### config.mk
export PLATFORM = ihp-sg13g2
export DESIGN_NAME = uart_apb_tx_buffer
export DESIGN_NICKNAME = d
export VERILOG_FILES = /design/src/rtl/uart_apb_tx_buffer.sv
export SDC_FILE = /design/constraint.sdc
export NUM_CORES = 1
export LEC_CHECK = 0
export ABC_CLOCK_PERIOD_IN_PS = 3400
export BUFFER_PORTS_ARGS = -buffer_cell sg13g2_buf_1
export CORE_AREA = 20 20 187 190
export CTS_CLUSTER_SIZE = 4
export DETAILED_ROUTE_END_ITERATION = 7
export DIE_AREA = 0 0 207 210
export HOLD_SLACK_MARGIN = 0.05
export PLACE_DENSITY = 0.81
export SYNTH_ARGS = -nofsm -noshare
export SYNTH_HDL_FRONTEND = slang
export SYNTH_SLANG_ARGS = --single-unit
### constraint.sdc
create_clock -name clk -period 3.4 [get_ports clk]
set_clock_uncertainty 0.15 [all_clocks]
set_input_delay 0.17 -clock clk [delete_from_list [all_inputs] [get_ports clk]]
set_output_delay 0.17 -clock clk [all_outputs]
set_load 0.05 [all_outputs]
### src/rtl/uart_apb_tx_buffer.sv
// APB slave in front of the uart core: configuration registers, a transmit
// byte FIFO and a launch FSM that hands one byte at a time to the core.
module uart_apb_tx_buffer #(
  parameter int          DEPTH    = 8,
  parameter logic [31:0] BAUD_RST = 32'd115200,
  parameter logic [31:0] CLKF_RST = 32'd50000000
) (
  input  logic        clk,
  input  logic        rst,
  input  logic        psel,
  input  logic        penable,
  input  logic        pwrite,
  input  logic [4:0]  paddr,
  input  logic [31:0] pwdata,
  output logic [31:0] prdata,
  output logic        pready,
  output logic        pslverr,
  output logic [7:0]  din,
  output logic        tx_en,
  input  logic        tx_done,
  output logic [3:0]  frame_size,
  output logic [1:0]  parity_type,
  output logic        bclk_en,
  output logic [31:0] BAUD_RATE_TX,
  output logic [31:0] CLK_FREQ,
  output logic        irq
);

  localparam int AW = $clog2(DEPTH);
  localparam int CW = AW + 1;

  typedef enum logic [1:0] {S_IDLE, S_LAUNCH, S_WAIT} state_t;

  state_t          state_reg, state_next;
  logic [8:0]      ctrl_reg;
  logic [31:0]     baud_reg;
  logic [31:0]     clkf_reg;
  logic            overflow_reg;
  logic [7:0]      mem [DEPTH];
  logic [AW-1:0]   wr_ptr_reg, rd_ptr_reg;
  logic [CW-1:0]   count_reg;
  logic [7:0]      din_reg;
  logic            sync1_reg, sync2_reg, sync3_reg;

  logic [2:0] addr;
  logic       access, wr, data_wr;
  logic       fifo_empty, fifo_full, pop, push_ok, done_rise, busy;
  logic       unused_paddr;

  assign addr         = paddr[4:2];
  assign unused_paddr = ^paddr[1:0];
  assign access       = psel & penable;
  assign wr           = access & pwrite;
  assign data_wr      = wr & (addr == 3'd0);

  assign fifo_empty = (count_reg == '0);
  assign fifo_full  = (count_reg == CW'(DEPTH));
  assign busy       = (state_reg != S_IDLE);
  assign pop        = (state_reg == S_IDLE) & ctrl_reg[0] & ~fifo_empty;
  // A same-cycle pop frees the slot the push needs, so a full FIFO still accepts it.
  assign push_ok    = data_wr & (~fifo_full | pop);
  assign done_rise  = sync2_reg & ~sync3_reg;

  // Registers and sticky overflow
  always_ff @(posedge clk) begin
    if (rst) begin
      ctrl_reg     <= 9'h040;
      baud_reg     <= BAUD_RST;
      clkf_reg     <= CLKF_RST;
      overflow_reg <= 1'b0;
    end else begin
      if (wr) begin
        case (addr)
          3'd2:    ctrl_reg <= pwdata[8:0];
          3'd3:    baud_reg <= pwdata;
          3'd4:    clkf_reg <= pwdata;
          default: ;
        endcase
      end
      if (data_wr && !push_ok)
        overflow_reg <= 1'b1;
      else if (wr && addr == 3'd1 && pwdata[3])
        overflow_reg <= 1'b0;
    end
  end

  // FIFO storage: no reset, registered read into din
  always_ff @(posedge clk) begin
    if (push_ok)
      mem[wr_ptr_reg] <= pwdata[7:0];
  end

  always_ff @(posedge clk) begin
    if (rst) begin
      wr_ptr_reg <= '0;
      rd_ptr_reg <= '0;
      count_reg  <= '0;
      din_reg    <= 8'd0;
    end else begin
      if (push_ok)
        wr_ptr_reg <= wr_ptr_reg + AW'(1);
      if (pop) begin
        rd_ptr_reg <= rd_ptr_reg + AW'(1);
        din_reg    <= mem[rd_ptr_reg];
      end
      count_reg <= count_reg + CW'(push_ok) - CW'(pop);
    end
  end

  // tx_done crosses from the core's domain
  always_ff @(posedge clk) begin
    if (rst) begin
      sync1_reg <= 1'b0;
      sync2_reg <= 1'b0;
      sync3_reg <= 1'b0;
    end else begin
      sync1_reg <= tx_done;
      sync2_reg <= sync1_reg;
      sync3_reg <= sync2_reg;
    end
  end

  always_ff @(posedge clk) begin
    if (rst)
      state_reg <= S_IDLE;
    else
      state_reg <= state_next;
  end

  always_comb begin
    state_next = state_reg;
    case (state_reg)
      S_IDLE:   if (pop) state_next = S_LAUNCH;
      S_LAUNCH: state_next = S_WAIT;
      S_WAIT:   if (done_rise) state_next = S_IDLE;
      default:  state_next = S_IDLE;
    endcase
  end

  always_comb begin
    prdata = 32'd0;
    if (psel && !pwrite) begin
      case (addr)
        3'd1:    prdata = {16'd0, 8'(count_reg), 4'd0, overflow_reg, busy, fifo_full, fifo_empty};
        3'd2:    prdata = {23'd0, ctrl_reg};
        3'd3:    prdata = baud_reg;
        3'd4:    prdata = clkf_reg;
        default: prdata = 32'd0;
      endcase
    end
  end

  assign pready       = 1'b1;
  assign pslverr      = access & (addr > 3'd4);
  assign din          = din_reg;
  assign tx_en        = (state_reg == S_LAUNCH) & ~rst;
  assign frame_size   = ctrl_reg[6:3];
  assign parity_type  = ctrl_reg[2:1];
  assign bclk_en      = ctrl_reg[7];
  assign BAUD_RATE_TX = baud_reg;
  assign CLK_FREQ     = clkf_reg;
  assign irq          = fifo_empty & ctrl_reg[8] & ~busy;

endmodule

==> results of run 1 <==
[metrics by stage]
step,setup WS [ns],hold WS (ns)
6_report,1.397,0.1070
5_1_grt,1.304,0.1243
4_1_cts,1.467,0.1045
3_5_place_dp,1.251,0.09967
3_3_place_gp,1.294,0.09863
2_1_floorplan,1.879,0.09636
[power by group through the flow]
stage          Combinational, W  Sequential, W  Clock (W)
2_1_floorplan          0.000113        0.00261          0
3_3_place_gp           0.000154        0.00260          0
3_5_place_dp           0.000157        0.00260          0
4_1_cts                0.000186        0.00258    0.00203
5_1_grt                0.000208        0.00258    0.00213
6_report               0.000191        0.00258    0.00202
[cell families (layout without fill, tap and decap cells)]
family	Yosys count	after routing	synth area share, %
flops	161	161	54.34
other cells	1	162	0.05000
simple gates	270	270	15.42
compound gates	120	120	7.929
mux	103	103	15.09
buf+inv	81	312	6.475
xor+xnor	7	7	0.7000
[placed cells by master, fill, tap and decap left out, types with 18 or more instances in the layout]
master	n
nor2_1	64
dlygate4sd3_1	38
a22oi_1	32
buf_1	218
nand2_1	120
a21oi_1	71
dfrbpq_1	161
mux2_1	86
tiehi	162
buf_8	33
or2_1	18
[synthesized netlist by cell type]
| master | count |
|---|---|
| a22oi_1 | 32 |
| xor2_1 | 4 |
| and3_1 | 2 |
| a21oi_2 | 1 |
| buf_4 | 23 |
| nor3_1 | 12 |
| o21ai_1 | 16 |
| mux2_2 | 1 |
| a21oi_1 | 71 |
| inv_2 | 1 |
| inv_1 | 5 |
| nor2b_1 | 7 |
| nand2b_1 | 12 |
| nor3_2 | 4 |
| xnor2_1 | 3 |
| nor4_2 | 3 |
| and2_1 | 4 |
| nand3b_1 | 3 |
| or4_1 | 3 |
| dfrbpq_1 | 161 |
| or2_1 | 18 |
| nand2_2 | 3 |
| buf_2 | 8 |
| nor4_1 | 1 |
| nand4_1 | 1 |
| nor2b_2 | 1 |
| and2_2 | 1 |
| tiehi | 1 |
| mux4_1 | 16 |
| nor2_1 | 64 |
| nand3_1 | 9 |
| or3_1 | 1 |
| nand2_1 | 120 |
| buf_1 | 33 |
| mux2_1 | 86 |
| and3_2 | 1 |
| buf_8 | 11 |
[layer usage]
metal | wire length, um | vias to the layer above | track usage (%) | part of all wire (%)
Metal2 | 17160 | 2958 | 24.91 | 54
Metal3 | 13600 | 173 | 14.82 | 43
Metal4 | 993 | 0 | 0.08061 | 3.1
Metal5 | 0 | - | 0 | 0
Metal1 | - | 3319 | - | -
[worst min-delay path by stage]
stage / to / cells past startpoint
2_1_floorplan: sync2_reg / 1
3_3_place_gp: sync2_reg / 1
3_5_place_dp: sync2_reg / 1
4_1_cts: sync2_reg / 1
5_1_grt: sync2_reg / 1
6_report: sync2_reg / 1
[area by class of cell]
class / count / area (sq um) / area share, %
clock buffer: 49 / 1504 / 8.134
timing repair buffer: 256 / 2203 / 11.91
sequential: 161 / 7887 / 42.65
clock inverter: 1 / 5.443 / 0.02943
inverter: 6 / 34.47 / 0.1864
multi-input combinational: 500 / 5683 / 30.73
tie: 162 / 1176 / 6.358
==> metrics.cfg, run 1 <==
[synth]
yosys-top-cells-area = dfrbpq_1 (54%), mux2_1 (11%), nand2_1 (6.0%)
synth_area_sq_um = 14520
yosysTopAreaCell = dfrbpq_1
syn_inst = 743
ys_warn_count = 1
syn_area_per_cell_sq_um = 19.54
ys_types = 37
ys_seq_elements = 161
synth_top_area_share_pct = 54.34
synth-seq-area-share_pct = 54.34

[power]
switchingPower_w = 0.0007418
pwr_density_cell_nw_per_um2 = 259.1
peakVddDrop_mv = 3.090
total_power_w = 0.004791
intPower_w = 0.004048
pwr-share-seq_pct = 53.9
pwr-share-comb_pct = 4.0
p_clk_share_pct = 42.1
p_sw_share_pct = 15.48
leakage_nw = 701.1

[layout]
fillCellCount = 1254
regMostFlops = mem
drive_above_1_share_pct = 5.727
finalInstanceArea_sq_um = 18490
largest_reg_flops = 64
nets = 1179
diodes = 0
syn2layout_area_growth_pct = 27.38
final_util_pct = 66.75
final_cells = 1135

[routing]
drt_wl_total_um = 31760
wl_per_cell_um = 27.98
drc = 0
routed_via_density = 5.683
first_pass_iters = 4
final_antenna_net_count = 0
drt_iter0_drc = 375
vias = 6450

[sta]
hold_viol = 0
tns_ns = 0
drv_fanout = 1
relSlewSlack_pct = 74.67
min_period_over_period_pct = 58.92
grt_setup_unrepaired = no
tightest_slew_ns = 0.6351
fmax_ghz = 0.4991
finalMaxSlewViolations = 0
fin_crit_ns = 2.003
setup_viol = 0

[die]
start_util_pct = 52.40
design.core.area_sq_um = 27700
io_pins = 158
dieArea_sq_um = 43470
taps = 0
rows = 44
fp.dieW_um = 207
fp.dieH_um = 210

[setup_path]
path_max_fanout = 8
crit_path_start = paddr[4]
reg2regPathDepth = 5
cpLargestDelayFamily = buffers and inverters
critPathLaunchType = input port
cp.required_ns = 3.08
cp.arrival_ns = 1.68
cp_num_cells = 8
cp_slowest_cell = nor2b_1
crit_type = input port to primary output
max_stage_delay_ns = 0.30
timing.rr.end = mem[1][4]
critPathBufInv = 4
endpoint_kind = primary output
cpMostUsedCell = buf_1
rrSetupSlack_ns = 1.59
critPathCapture = prdata[16]
crit_chain = buf_1 > nor2b_1 > nor2b_1 > buf_1 > buf_1 > a22oi_1 > nor2_1 > buf_1
reg2reg_from = state_reg[1]

[cts]
clk_latency_ns = 0.38
cts.repair.resized = 0
cts_hold_buf = 38
cts_setup_buffers = 0
clk_path_buf_depth = 3
clk_transition_reported_paths_ns = 0.02
cts_max_level = 5
cts_tree = done
cts-root-buf = buf_8
clock_sinks = 161
cts_made_buffers = 49

[worst_hold_path]
min_from = sync1_reg
hold_path_class = flop to flop

[place]
place.gp.congestion = 0.4938
port_buffers = 154
dp_hpwl_um = 23580
place_inst = 1047
place_area_sq_um = 16360

[run_status]
violations = max-fanout violations
status = complete, but fails checks

[flow_run]
maxCapViolCount = 0

[global_routing]
antenna_found_initial = 0
grt_start_max_net_pins = 17
grt_pass1_vias = 6604
grt_overflow = 0
grt_pass1_wl_um = 47660
grt_use_total_pct = 9.699

Power figures use the tool's default switching activity.
==> inputs of run 2 (changes only) <==
ABC_CLOCK_PERIOD_IN_PS = 1700   (was 3400)
CORE_AREA = 20 20 190 193   (was 20 20 187 190)
DIE_AREA = 0 0 210 213   (was 0 0 207 210)
PLACE_DENSITY = 0.82   (was 0.81)
clock period = 1.7 ns   (was 3.4 ns; I/O delays follow)
==> run 2 against run 1 <==
The flow still finishes with violations (max-fanout violations). Total power is 100% higher. Largest power group unchanged. Die area is 2.9% higher. Sequential share of layout area is 1.9 points lower. Global-route usage is 1.0 points higher. Critical path type unchanged. Register-to-register slack worse by 1.5 ns. Sequential cell count stayed put. Non-clock buffer count is 29 higher. Combinational power is 120% higher. Count of clock-buffer cells in the layout stayed put.
==> metrics.cfg, run 2 (synthesis results as in run 1) <==
[run_status]
status = complete, but fails checks
violations = max-fanout violations

[setup_path]
cp.arrival_ns = 1.37  ; -0.31 ns
max_stage_delay_ns = 0.37  ; +0.07 ns
cp.required_ns = 1.46  ; -1.62 ns
critPathBufInv = 4  ; unchanged
critPathLaunchType = input port
cp_slowest_cell = dlygate4sd3_1
cp_num_cells = 6  ; -2
path_max_fanout = 8  ; unchanged
crit_type = input port to primary output
endpoint_kind = primary output
reg2regPathDepth = 5  ; unchanged
cpMostUsedCell = buf_1
cpLargestDelayFamily = buffers and inverters
crit_chain = dlygate4sd3_1 > buf_1 > nand2b_1 > buf_4 > nor2_1 > buf_1

[cts]
clk_path_buf_depth = 3  ; unchanged
cts_made_buffers = 49  ; unchanged
cts_max_level = 5  ; unchanged
cts_tree = done
clk_latency_ns = 0.38  ; about the same
clk_transition_reported_paths_ns = 0.02  ; about the same
clock_sinks = 161  ; unchanged
cts-root-buf = buf_8

[routing]
drt_wl_total_um = 35680  ; +12%
wl_per_cell_um = 30.66  ; +9.6%
highest_layer = Metal5
metal2_length_um = 18440  ; +7.4%
dr_wl_metal3_um = 14140  ; +3.9%
final_antenna_net_count = 0  ; unchanged
first_pass_iters = 5  ; +1
routed_via_density = 6.069  ; +6.8%
wl_metal4_um = 3054  ; +210%
vias = 7064  ; +9.5%
drc = 0  ; unchanged
drt_iter0_drc = 533  ; +42%

[sta]
fmax_ghz = 0.6220
relSlewSlack_pct = 86.73  ; +12 points
drv_fanout = 1  ; unchanged
min_period_over_period_pct = 94.57
hold_viol = 0  ; unchanged
finalMaxSlewViolations = 0  ; unchanged
grt_setup_unrepaired = no
fin_crit_ns = 1.608
setup_viol = 0  ; unchanged
tightest_slew_ns = 0.3328  ; -0.3023 ns
tns_ns = 0  ; unchanged

[worst_hold_path]
hold_path_class = flop to flop
hold_depth = 1  ; unchanged

[die]
rows = 45  ; +2.3%
start_util_pct = 50.37  ; -2.0 points
taps = 0  ; unchanged
fp.dieH_um = 213  ; +1.4%
fp.dieW_um = 210  ; +1.4%
design.core.area_sq_um = 28820  ; +4.0%
dieArea_sq_um = 44730  ; +2.9%
io_pins = 158  ; unchanged

[layout]
layout_common_cells = buf_1 (193), tiehi (162), dfrbpq_1 (161)
nets = 1208  ; +2.5%
diodes = 0  ; unchanged
regMostFlops = mem
fillCellCount = 1228  ; -2.1%
largest_reg_flops = 64  ; unchanged
final_common_cell = buf_1
drive_above_1_share_pct = 9.880  ; +4.2 points
syn2layout_area_growth_pct = 33.21

[power]
pwr-share-seq_pct = 53.6  ; -0.3 points
switchingPower_w = 0.001526  ; +110%
p_clk_share_pct = 42.1  ; about the same
p_sw_share_pct = 15.82  ; +0.34 points
pwr-share-comb_pct = 4.3  ; +0.3 points
leakage_nw = 758.2  ; +8.1%
peakVddDrop_mv = 12.82  ; +310%
pwr_density_cell_nw_per_um2 = 498.8  ; +93%
intPower_w = 0.008119  ; +100%
total_power_w = 0.009645  ; +100%

[global_routing]
grt_pass1_vias = 7022  ; +6.3%
grt_overflow = 0  ; unchanged
grt_use_total_pct = 10.73  ; +1.0 points
grt_start_max_net_pins = 17  ; unchanged
antenna_found_initial = 0  ; unchanged
grt_pass1_wl_um = 53740  ; +13%

[place]
port_buffers = 154  ; unchanged
dp_hpwl_um = 24710  ; +4.8%
place.gp.congestion = 0.6305  ; +28%

[flow_run]
maxCapViolCount = 0  ; unchanged

run 2: changes by cell type in the layout (fill, tap and decap cells not counted), moves of 2 or more:
cell and delta:
nor2_2 +2, dlygate4sd3_1 +7, nor2_1 -2, buf_1 -25
buf_2 +11, buf_4 +5, buf_8 +31
run 2: worst register-to-register path, stage delays in order, from the launching register on:
cell and delay (ns):
dfrbpq_1 0.21, nor3_2 0.16, nand2_2 0.11, o21ai_1 0.29, or4_1 0.34, mux2_1 0.23
run 2: layer usage:
layer | track usage [%] | vias up
Metal4 | 1.055 | 6
Metal1 | - | 3376
Metal2 | 28.59 | 3288
Metal5 | 0 | -
Metal3 | 15.05 | 394
run 2: worst paths after layout:
kind | startpoint | endpoint | slack [ns]
hold reg to reg | sync1_reg | sync2_reg | 0.11
setup reg to reg | count_reg[2] | mem[0][4] | 0.10
setup / recovery | pwrite | prdata[2] | 0.09
hold / removal | sync1_reg | sync2_reg | 0.11
run 2: what timing repair did:
item | 4_1_cts | 5_1_grt
cloned | 0 | 0
setup buffers | 1 | 0
resized for setup | 0 | 8
setup endpoints to repair | 2 | 21
pin swaps | 1 | 0
endpoints found under the hold margin | 137 | 0
hold buffers | 45 | 0
run 2: final cells by class:
cell class | instances | area (sq um) | share of cell area, %
inverter | 6 | 34.47 | 0.1783
multi-input combinational | 500 | 5692 | 29.43
tie | 162 | 1176 | 6.080
sequential | 161 | 7887 | 40.79
timing repair buffer | 285 | 3039 | 15.72
clock buffer | 49 | 1504 | 7.778
clock inverter | 1 | 5.443 | 0.02815
run 2: power by group through the flow:
stage / Clock [W] / Sequential, W / Combinational, W
5_1_grt: 0.00425 / 0.00517 / 0.000451
3_5_place_dp: 0 / 0.00521 / 0.000333
4_1_cts: 0.00405 / 0.00517 / 0.000398
2_1_floorplan: 0 / 0.00522 / 0.000226
3_3_place_gp: 0 / 0.00520 / 0.000326
6_report: 0.00406 / 0.00517 / 0.000419
run 2: metrics by stage:
| step | cell area, sq um | hold slack, ns | utilization, % | std cells | setup WS [ns] |
|---|---|---|---|---|---|
| 3_3_place_gp | 17070 | 0.08293 | 59.22 | 1068 | 0.1514 |
| 4_1_cts | 19320 | 0.05726 | 67.03 | 1164 | 0.01272 |
| 3_5_place_dp | 17070 | 0.08383 | 59.22 | 1068 | 0.1094 |
| 5_1_grt | 19340 | 0.1050 | 67.09 | 1164 | 0.003745 |
| 6_report | 19340 | 0.1071 | 67.09 | 1164 | 0.09227 |
| 2_1_floorplan | 15690 | 0.02513 | - | 904 | 0.3487 |
==> inputs of run 3 (changes only) <==
REMOVE_ABC_BUFFERS = 1   (was not set)
==> run 3 against run 2 <==
The flow still finishes with violations (max-fanout violations). Combinational power fell by 3%. Hold slack got worse by 0.016 ns. Wire length fell by 2.9%. Core utilization rose by 0.11 points. Count of clock-buffer cells in the layout did not move. Final area rose by 0.16%. First-iteration DRC count fell by 26%. Critical endpoint is now CLK_FREQ[31].
==> metrics.cfg, run 3 (synthesis results as in run 1) <==
[run_status]
status = complete, but fails checks
violations = max-fanout violations

[routing]
drt_iter0_drc = 394  ; -26%
drt_wl_total_um = 34640  ; -2.9%
metal2_length_um = 18310  ; -0.68%
drc = 0  ; unchanged
dr_wl_metal3_um = 13640  ; -3.5%
first_pass_iters = 4  ; -1
vias = 6983  ; -1.1%
final_antenna_net_count = 0  ; unchanged
wl_per_cell_um = 29.68  ; -3.2%
wl_metal4_um = 2685  ; -12%
routed_via_density = 5.984  ; -1.4%

[cts]
clock_sinks = 161  ; unchanged
clk_transition_reported_paths_ns = 0.03  ; about the same
cts_tree = done
clk_latency_ns = 0.37  ; about the same
cts_made_buffers = 49  ; unchanged
clk_path_buf_depth = 3  ; unchanged
cts_max_level = 5  ; unchanged
cts-root-buf = buf_8

[power]
pwr_density_cell_nw_per_um2 = 497.4  ; -0.28%
leakage_nw = 756.0  ; -0.28%
peakVddDrop_mv = 8.385  ; -35%

[layout]
syn2layout_area_growth_pct = 33.42
largest_reg_flops = 64  ; unchanged
nets = 1211  ; +0.25%
drive_above_1_share_pct = 10.20  ; +0.32 points
diodes = 0  ; unchanged
regMostFlops = mem
layout_common_cells = buf_1 (192), tiehi (162), dfrbpq_1 (161)
fillCellCount = 1247  ; +1.5%
final_cells = 1167  ; +0.26%
final_common_cell = buf_1
finalInstanceArea_sq_um = 19370  ; +0.16%

[die]
fp.dieW_um = 210  ; unchanged
rows = 45  ; unchanged
design.core.area_sq_um = 28820  ; unchanged
taps = 0  ; unchanged
start_util_pct = 50.37  ; unchanged
fp.dieH_um = 213  ; unchanged
dieArea_sq_um = 44730  ; unchanged
io_pins = 158  ; unchanged

[setup_path]
path_max_fanout = 7  ; -1
crit_type = input port to flop
cp.required_ns = 1.80  ; +0.34 ns
endpoint_kind = flop
critPathLaunchType = input port
reg2regPathDepth = 5  ; unchanged
cp.arrival_ns = 1.73  ; +0.36 ns

[place]
port_buffers = 154  ; unchanged
place.gp.congestion = 0.5447  ; -14%
dp_hpwl_um = 23970  ; -3.0%
place_inst = 1071  ; +0.28%
place_area_sq_um = 17110  ; +0.25%

[sta]
relSlewSlack_pct = 87.47  ; +0.74 points
setup_viol = 0  ; unchanged
grt_setup_unrepaired = no
holdWs_ns = 0.09072  ; -0.01633 ns
fin_crit_ns = 1.632  ; +0.02456 ns
finalMaxSlewViolations = 0  ; unchanged
tightest_slew_ns = 0.3143  ; -0.01854 ns
drv_fanout = 1  ; unchanged
min_period_over_period_pct = 96.02  ; +1.4 points
hold_viol = 0  ; unchanged
fmax_ghz = 0.6126  ; -1.5%

[global_routing]
grt_start_max_net_pins = 17  ; unchanged
grt_pass1_vias = 6892  ; -1.9%
grt_overflow = 0  ; unchanged
grt_pass1_wl_um = 51110  ; -4.9%
grt_use_total_pct = 10.08  ; -0.65 points
antenna_found_initial = 0  ; unchanged

[worst_hold_path]
hold_path_class = input port to flop
hold_depth = 6  ; +5

[flow_run]
maxCapViolCount = 0  ; unchanged

==> run 3: cell types whose count changed in the layout (fill, tap and decap cells not counted), sizes merged <==
| cell | change |
|---|---|
| dlygate4sd3 | -1 |
| buf | +4 |
==> run 3: path summary, 6_finish.rpt <==
path / slack (ns) / from / to
worst max-delay path: 0.07 / pwrite / CLK_FREQ[31]
worst max register to register: 0.09 / count_reg[2] / mem[0][6]
worst min register to register: 0.11 / sync1_reg / sync2_reg
worst min-delay path: 0.09 / psel / wr_ptr_reg[1]
==> run 3: power breakdown <==
part           internal, W  switching [W]  total (W)
registers          0.00514      0.0000210    0.00517
logic             0.000180       0.000228   0.000408
clock network      0.00279        0.00127    0.00406
total              0.00811        0.00152    0.00963
==> run 3: critical path, cell delays in order <==
cell and delay, ns:
dlygate4sd3_1 0.37, buf_1 0.10, and3_2 0.22, and2_2 0.21
buf_8 0.12, buf_2 0.10, nand2_1 0.07, a21oi_1 0.08
dlygate4sd3_1 0.38
==> run 3: cell type report <==
type | count | area [sq um] | share of cell area [%]
flip-flops and latches | 161 | 7887 | 40.72
multi-input cells | 500 | 5688 | 29.37
repair buffers | 288 | 3074 | 15.87
clock buffers | 49 | 1504 | 7.766
tie cells | 162 | 1176 | 6.070
inverters | 6 | 34.47 | 0.1780
clock inverters | 1 | 5.443 | 0.02810
==> run 3: through the flow <==
step / total power (W) / util, % / setup WS (ns) / TNS (ns)
2_1_floorplan: 0.005382 / - / -0.5347 / -13.08
3_3_place_gp: 0.005525 / 59.37 / 0.1586 / 0
3_5_place_dp: 0.005532 / 59.37 / 0.1183 / 0
4_1_cts: 0.009618 / 67.13 / 0.06108 / 0
5_1_grt: 0.009849 / 67.20 / 0.006117 / 0
6_report: 0.009634 / 67.20 / 0.06771 / 0
==> run 3: per-layer routing <==
metal / part of all wire [%] / vias to the layer above / track usage [%]
Metal5: 0 / - / 0
Metal4: 7.8 / 0 / 0.8240
Metal3: 39 / 357 / 14.36
Metal2: 53 / 3244 / 26.75
Metal1: - / 3382 / -
==> run 3: what timing repair did <==
action                                 CTS  global route
setup buffers                            1             1
gates resized for setup                  0             7
endpoints found under the hold margin  151             0
hold buffers                            44             0
pin swaps                                1             1
setup endpoints to repair                2            16
